==> config.mk <==
export PLATFORM = asap7
export DESIGN_NAME = pipe_control_unit
export DESIGN_NICKNAME = d
export VERILOG_FILES = /design/src/rtl/pipe_control_unit.sv
export SDC_FILE = /design/constraint.sdc
export NUM_CORES = 1
export LEC_CHECK = 0
export BUFFER_PORTS_ARGS = -buffer_cell BUFx2_ASAP7_75t_R
export CAP_MARGIN = 20
export CORE_ASPECT_RATIO = 0.6
export CORE_MARGIN = 1
export CORE_UTILIZATION = 30
export CORNER = BC
export DETAILED_ROUTE_END_ITERATION = 16
export PLACE_DENSITY = 0.49
export SETUP_SLACK_MARGIN = 20.0
export SLEW_MARGIN = 10
export SYNTH_ARGS = -nofsm -noshare
export SYNTH_HDL_FRONTEND = slang
export SYNTH_SLANG_ARGS = --single-unit
==> constraint.sdc <==
# times in ps, capacitances in fF
create_clock -name clk -period 220 [get_ports clk]
set_input_delay 22 -clock clk [delete_from_list [all_inputs] [get_ports clk]]
set_output_delay 22 -clock clk [all_outputs]
set_load 1 [all_outputs]
==> src/rtl/pipe_control_unit.sv <==
// Pipelined RV32I control unit: decodes in D, carries the control word through ID/EX, EX/MEM and
// MEM/WB, and resolves branches/jumps in E. Define MULDIV_EN to add RV32M decode.
module pipe_control_unit #(
   parameter int unsigned OP_WIDTH       = 7,
   parameter int unsigned FUNCT3_WIDTH   = 3,
   parameter int unsigned ALU_CTRL_WIDTH = 4,
   parameter int unsigned IMM_SRC_WIDTH  = 3
) (
   input  logic                      clk,
   input  logic                      rst,
   input  logic [OP_WIDTH-1:0]       op,
   input  logic [FUNCT3_WIDTH-1:0]   funct3,
   input  logic                      funct7_5,
   input  logic                      funct7_0,
   input  logic                      flush_e,
   input  logic                      stall_e,
   input  logic                      flush_m,
   input  logic                      ZeroE,
   input  logic                      LtE,
   input  logic                      LtuE,
   output logic [IMM_SRC_WIDTH-1:0]  ImmSrcD,
   output logic                      IllegalD,
   output logic [ALU_CTRL_WIDTH-1:0] ALUControlE,
   output logic                      ALUSrcAE,
   output logic                      ALUSrcBE,
   output logic [1:0]                PCSrcE,
   output logic                      MemReadE,
   output logic                      RegWriteE,
   output logic                      MemWriteM,
   output logic                      MemReadM,
   output logic                      RegWriteM,
   output logic [1:0]                ResultSrcM,
   output logic                      RegWriteW,
   output logic [1:0]                ResultSrcW
`ifdef MULDIV_EN
   ,
   output logic                      MulDivE,
   output logic [2:0]                MulDivOpE
`endif
);

   localparam logic [6:0] OpRType  = 7'b0110011;
   localparam logic [6:0] OpIAlu   = 7'b0010011;
   localparam logic [6:0] OpLoad   = 7'b0000011;
   localparam logic [6:0] OpStore  = 7'b0100011;
   localparam logic [6:0] OpBranch = 7'b1100011;
   localparam logic [6:0] OpJal    = 7'b1101111;
   localparam logic [6:0] OpJalr   = 7'b1100111;
   localparam logic [6:0] OpLui    = 7'b0110111;
   localparam logic [6:0] OpAuipc  = 7'b0010111;

   localparam logic [3:0] AluAdd   = 4'b0000;
   localparam logic [3:0] AluSub   = 4'b0001;
   localparam logic [3:0] AluAnd   = 4'b0010;
   localparam logic [3:0] AluOr    = 4'b0011;
   localparam logic [3:0] AluXor   = 4'b0100;
   localparam logic [3:0] AluSlt   = 4'b0101;
   localparam logic [3:0] AluSltu  = 4'b0110;
   localparam logic [3:0] AluSll   = 4'b0111;
   localparam logic [3:0] AluSrl   = 4'b1000;
   localparam logic [3:0] AluSra   = 4'b1001;
   localparam logic [3:0] AluPassB = 4'b1010;

   typedef struct packed {
      logic                      reg_write;
      logic                      mem_read;
      logic                      mem_write;
      logic [1:0]                result_src;
      logic                      alu_src_a;
      logic                      alu_src_b;
      logic                      branch;
      logic                      jump;
      logic                      jumpr;
      logic [ALU_CTRL_WIDTH-1:0] alu_ctrl;
      logic [FUNCT3_WIDTH-1:0]   funct3;
`ifdef MULDIV_EN
      logic                      muldiv;
`endif
   } ctrl_e_t;

   typedef struct packed {
      logic       reg_write;
      logic       mem_read;
      logic       mem_write;
      logic [1:0] result_src;
   } ctrl_m_t;

   typedef struct packed {
      logic       reg_write;
      logic [1:0] result_src;
   } ctrl_w_t;

   ctrl_e_t    ctrl_d;
   ctrl_e_t    id_ex_d, id_ex_q;
   ctrl_m_t    ex_mem_d, ex_mem_q;
   ctrl_w_t    mem_wb_d, mem_wb_q;
   logic [3:0] alu_fn;
   logic       is_rtype;
   logic       br_taken;

   assign is_rtype = (op == OpRType);

   // Shared R/I ALU decode; only R-type may turn funct3=000 into SUB.
   always_comb begin
      alu_fn = AluAdd;
      case (funct3[2:0])
         3'b000:  alu_fn = (is_rtype && funct7_5) ? AluSub : AluAdd;
         3'b001:  alu_fn = AluSll;
         3'b010:  alu_fn = AluSlt;
         3'b011:  alu_fn = AluSltu;
         3'b100:  alu_fn = AluXor;
         3'b101:  alu_fn = funct7_5 ? AluSra : AluSrl;
         3'b110:  alu_fn = AluOr;
         default: alu_fn = AluAnd;
      endcase
   end

   always_comb begin
      ctrl_d        = '0;
      ctrl_d.funct3 = funct3;
      ImmSrcD       = '0;
      IllegalD      = 1'b0;
      case (op)
         OpRType: begin
            ctrl_d.reg_write = 1'b1;
            ctrl_d.alu_ctrl  = ALU_CTRL_WIDTH'(alu_fn);
`ifdef MULDIV_EN
            if (funct7_0) begin
               ctrl_d.muldiv   = 1'b1;
               ctrl_d.alu_ctrl = ALU_CTRL_WIDTH'(AluAdd);
            end
`endif
         end
         OpIAlu: begin
            ctrl_d.reg_write = 1'b1;
            ctrl_d.alu_src_b = 1'b1;
            ctrl_d.alu_ctrl  = ALU_CTRL_WIDTH'(alu_fn);
         end
         OpLoad: begin
            ctrl_d.reg_write  = 1'b1;
            ctrl_d.mem_read   = 1'b1;
            ctrl_d.result_src = 2'b01;
            ctrl_d.alu_src_b  = 1'b1;
            ctrl_d.alu_ctrl   = ALU_CTRL_WIDTH'(AluAdd);
         end
         OpStore: begin
            ctrl_d.mem_write = 1'b1;
            ctrl_d.alu_src_b = 1'b1;
            ctrl_d.alu_ctrl  = ALU_CTRL_WIDTH'(AluAdd);
            ImmSrcD          = IMM_SRC_WIDTH'(3'b001);
         end
         OpBranch: begin
            ctrl_d.branch   = 1'b1;
            ctrl_d.alu_ctrl = ALU_CTRL_WIDTH'(AluSub);
            ImmSrcD         = IMM_SRC_WIDTH'(3'b010);
         end
         OpJal: begin
            ctrl_d.jump       = 1'b1;
            ctrl_d.reg_write  = 1'b1;
            ctrl_d.result_src = 2'b10;
            ImmSrcD           = IMM_SRC_WIDTH'(3'b011);
         end
         OpJalr: begin
            ctrl_d.jumpr      = 1'b1;
            ctrl_d.reg_write  = 1'b1;
            ctrl_d.result_src = 2'b10;
            ctrl_d.alu_src_b  = 1'b1;
            ctrl_d.alu_ctrl   = ALU_CTRL_WIDTH'(AluAdd);
         end
         OpLui: begin
            ctrl_d.reg_write = 1'b1;
            ctrl_d.alu_src_b = 1'b1;
            ctrl_d.alu_ctrl  = ALU_CTRL_WIDTH'(AluPassB);
            ImmSrcD          = IMM_SRC_WIDTH'(3'b100);
         end
         OpAuipc: begin
            ctrl_d.reg_write = 1'b1;
            ctrl_d.alu_src_a = 1'b1;
            ctrl_d.alu_src_b = 1'b1;
            ctrl_d.alu_ctrl  = ALU_CTRL_WIDTH'(AluAdd);
            ImmSrcD          = IMM_SRC_WIDTH'(3'b100);
         end
         default: begin
            ctrl_d   = '0;
            IllegalD = 1'b1;
         end
      endcase
   end

`ifndef MULDIV_EN
   logic unused_funct7_0;
   assign unused_funct7_0 = funct7_0;
`endif

   // A stall holds E and drops a bubble into M; flushes win over the stall.
   always_comb begin
      if (flush_e)      id_ex_d = '0;
      else if (stall_e) id_ex_d = id_ex_q;
      else              id_ex_d = ctrl_d;

      if (flush_m || stall_e) begin
         ex_mem_d = '0;
      end else begin
         ex_mem_d.reg_write  = id_ex_q.reg_write;
         ex_mem_d.mem_read   = id_ex_q.mem_read;
         ex_mem_d.mem_write  = id_ex_q.mem_write;
         ex_mem_d.result_src = id_ex_q.result_src;
      end

      mem_wb_d.reg_write  = ex_mem_q.reg_write;
      mem_wb_d.result_src = ex_mem_q.result_src;
   end

   always_ff @(posedge clk) begin
      if (rst) begin
         id_ex_q  <= '0;
         ex_mem_q <= '0;
         mem_wb_q <= '0;
      end else begin
         id_ex_q  <= id_ex_d;
         ex_mem_q <= ex_mem_d;
         mem_wb_q <= mem_wb_d;
      end
   end

   always_comb begin
      case (id_ex_q.funct3[2:0])
         3'b000:  br_taken = ZeroE;
         3'b001:  br_taken = !ZeroE;
         3'b100:  br_taken = LtE;
         3'b101:  br_taken = !LtE;
         3'b110:  br_taken = LtuE;
         3'b111:  br_taken = !LtuE;
         default: br_taken = 1'b0;
      endcase
   end

   // Redirect is suppressed while held so a stalled branch redirects only once.
   always_comb begin
      PCSrcE = 2'b00;
      if (!stall_e) begin
         if (id_ex_q.jumpr)                                    PCSrcE = 2'b10;
         else if (id_ex_q.jump || (id_ex_q.branch && br_taken)) PCSrcE = 2'b01;
      end
   end

   assign ALUControlE = id_ex_q.alu_ctrl;
   assign ALUSrcAE    = id_ex_q.alu_src_a;
   assign ALUSrcBE    = id_ex_q.alu_src_b;
   assign MemReadE    = id_ex_q.mem_read;
   assign RegWriteE   = id_ex_q.reg_write;
   assign MemWriteM   = ex_mem_q.mem_write;
   assign MemReadM    = ex_mem_q.mem_read;
   assign RegWriteM   = ex_mem_q.reg_write;
   assign ResultSrcM  = ex_mem_q.result_src;
   assign RegWriteW   = mem_wb_q.reg_write;
   assign ResultSrcW  = mem_wb_q.result_src;

`ifdef MULDIV_EN
   assign MulDivE   = id_ex_q.muldiv;
   assign MulDivOpE = id_ex_q.muldiv ? id_ex_q.funct3[2:0] : 3'b000;
`endif

endmodule

==> metrics <==
setup TNS 0 ps; Worst VDD drop 5.28 mV; # diodes 0; Max Freq 4.85 GHz; Worst Setup SP id_ex_q[0]; remaining global-route overflow 0; status finished clean; Worst EP required 198 ps; Max-Slew Margin vs Limit 74.2%; Pwr Total 0.305 mW; FF-to-FF path depth 3; final worst-path cycle share 93.7%; TritonCTS clock tree built; final net count 209; area delta synth->final 22.9%; Core Util, Final 37.7%; HPWL after detailed placement 299 microns; Hold Path Class in -> reg; r2r endpoint id_ex_q[14]; Post-Syn Nets 171; # DRC 0; pwr dens 13500 nW/um^2; mean post-synth cell area 0.121 sq um; M3 WL 145 microns; post-route cell area 22.5 sq um; crit path time final 206 ps; Via-to-Cell Ratio 6.05; fillcell total 329; Max Root-Sink Buffers 2; RSZ-0062 raised after global routing true; Setup crit end PCSrcE[0]; WP data arrival 184 ps; Max Cap Viol 0; CTS buffer count 3; final worst clock skew 3.07 ps; sequential area share after synthesis 36.6%; Placement Rows 22; endpoints failing setup 0; count of cell types in the netlist 26; Hold Vio Cnt, Final 0; crit start category flip-flop; worst hold margin 8.11 ps; clock root cell BUFx2; GRT Resource Usage Total 4.81%; hold path cells 3; largest net degree at the start of global routing 21; Reg-to-Reg Start id_ex_q[14]; H-tree Lvls 1; setup repair bufs after CTS 0; initial core utilization 30.7%; detailed-route wire length 376 microns; Iter 0 DRT Violations 50; Ys Warns 1; ANT nets after route 0; asr flop ratio synth 0%; flops & latches, synth 23; critical path capture point type output pin; Worst-path clk slew 31 ps; post-detailed-route wirelength per cell 1.62 microns; Die ar. 97.3 sq um; Chip Width 12.1 microns; Leakage 13.9 nW; Worst Path Max Fanout 4; I/O Buffers 40; routed length on M4 36 microns; WL M2 172 microns; routability congestion estimate 0.493; most common flop cell mapped by yosys DFFHQNx1; Worst Path Class, Setup reg -> out; CTS Sinks 23; DP Area 21.8 sq um; pin slew with the least headroom to its limit 82.6 ps; vias in the first global route 1301; Syn Inst Count 151; Die Y 8.05 microns; first-pass GRT wire length 603 microns; DR vias 1404; Syn Std Cell Area 18.3 sq um; Initial DRT Pass Iterations 4; share of post-route cells with drive strength above 1 43.1%; Clock Latency Late Sink 36 ps; count of pins over their slew limit 0; R2R Setup Slk 127 ps; Core Box Area 59.7 sq um; num ports 42
worst max-delay path, cell delays in order, from the launching register on:
cell      delay [ps]
DFFHQNx2          52
XNOR2x2           27
AND3x1            12
OR3x1             20
AO32x1            23
BUFx3             14
layout by cell type (no fill, tap or decap), types with 2 or more instances in the layout:
cell	count
AO32x1	5
OR2x2	2
BUFx2	45
NAND2x1	5
AO21x1	4
XNOR2x2	3
AND2x2	10
AND5x1	2
BUFx3	2
AND3x1	12
AND5x2	2
DFFHQNx1	22
AND4x1	5
OA211x2	6
OA21x2	6
AO221x1	2
INVx1	29
NOR2x1	12
OR3x1	3
OR5x1	2
sequential cells by signal (all words and copies together), names as in the netlist:
register and count:
RegWriteE 1, ResultSrcM 2, ALUSrcBE 1, RegWriteW 1, id_ex_q 9, ALUControlE 4, RegWriteM 1, MemWriteM 1
ALUSrcAE 1, ResultSrcW 2
routing by layer:
layer,vias up,track usage [%],part of all wire (%)
M5,0,1.97,5.9
M3,79,7.68,39
M1,578,-,-
M4,22,2.52,9.6
M2,725,11.7,46
M6,0,0,0
M7,-,0,0
synth_stat cells (2+ instances only):
| master | n | share of area [%] |
|---|---|---|
| BUFx2 | 11 | 4.4 |
| AND4x1 | 5 | 2.8 |
| AO221x1 | 2 | 1.6 |
| NAND2x1 | 5 | 2.4 |
| NOR2x1 | 12 | 5.7 |
| DFFHQNx1 | 23 | 37 |
| OR2x2 | 2 | 0.96 |
| AND2x2 | 10 | 4.8 |
| AND5x1 | 2 | 1.3 |
| INVx1 | 29 | 6.9 |
| OR5x1 | 2 | 1.3 |
| OR3x1 | 3 | 1.4 |
| XNOR2x2 | 3 | 2.6 |
| AND5x2 | 2 | 3.2 |
| OA21x2 | 6 | 3.3 |
| AO32x1 | 5 | 3.2 |
| OA211x2 | 6 | 3.8 |
| AND3x1 | 12 | 5.7 |
| AO21x1 | 4 | 1.9 |
metrics by stage:
step | std cells | setup WS, ps
CTS | 232 | 10.1
global route | 232 | 8.36
finish | 232 | 14.0
global placement | 225 | 52.3
detailed placement | 225 | 50.3
floorplan | 151 | 72.1
where the power goes:
| group | internal (mW) | switching, mW | total, mW |
|---|---|---|---|
| combinational | 0.0203 | 0.0251 | 0.0454 |
| clock | 0.0496 | 0.0506 | 0.100 |
| sequential | 0.158 | 0.000749 | 0.159 |
final cells by class:
cell class                 instances  area [sq um]  area share (%)
multi-input combinational         88          9.54            42.4
inverter                          29          1.27            5.64
sequential                        23          6.72            29.9
tap                               44          1.28            5.70
timing repair buffer              44          3.24            14.4
clock buffer                       4         0.452            2.01
cells by family (layout without fill, tap and decap cells):
| family | after synthesis | in the layout | share of synthesized area, % |
|---|---|---|---|
| AND/OR/NAND/NOR | 58 | 58 | 31.7 |
| buffers and inverters | 40 | 77 | 11.3 |
| AO/OA/AOI/OAI | 26 | 26 | 16.8 |
| flip-flops | 23 | 23 | 36.6 |
| XOR/XNOR | 4 | 4 | 3.58 |
worst min path at each step:
stage / from / to
final: flush_m / ResultSrcM[0]
after global routing: rst / ResultSrcW[1]
after CTS: flush_m / ResultSrcM[0]
after detailed placement: flush_e / id_ex_q[14]
after global placement: flush_e / id_ex_q[14]
after floorplan: flush_e / id_ex_q[14]
timing repair:
action                                  CTS  global route
endpoints found under the hold margin     4             0
gates resized for setup                   1             1
endpoints found under the setup margin    1             1
pin swaps                                 5             1
hold buffers                              3             0
Note: power is estimated with default switching activity, not from simulation.
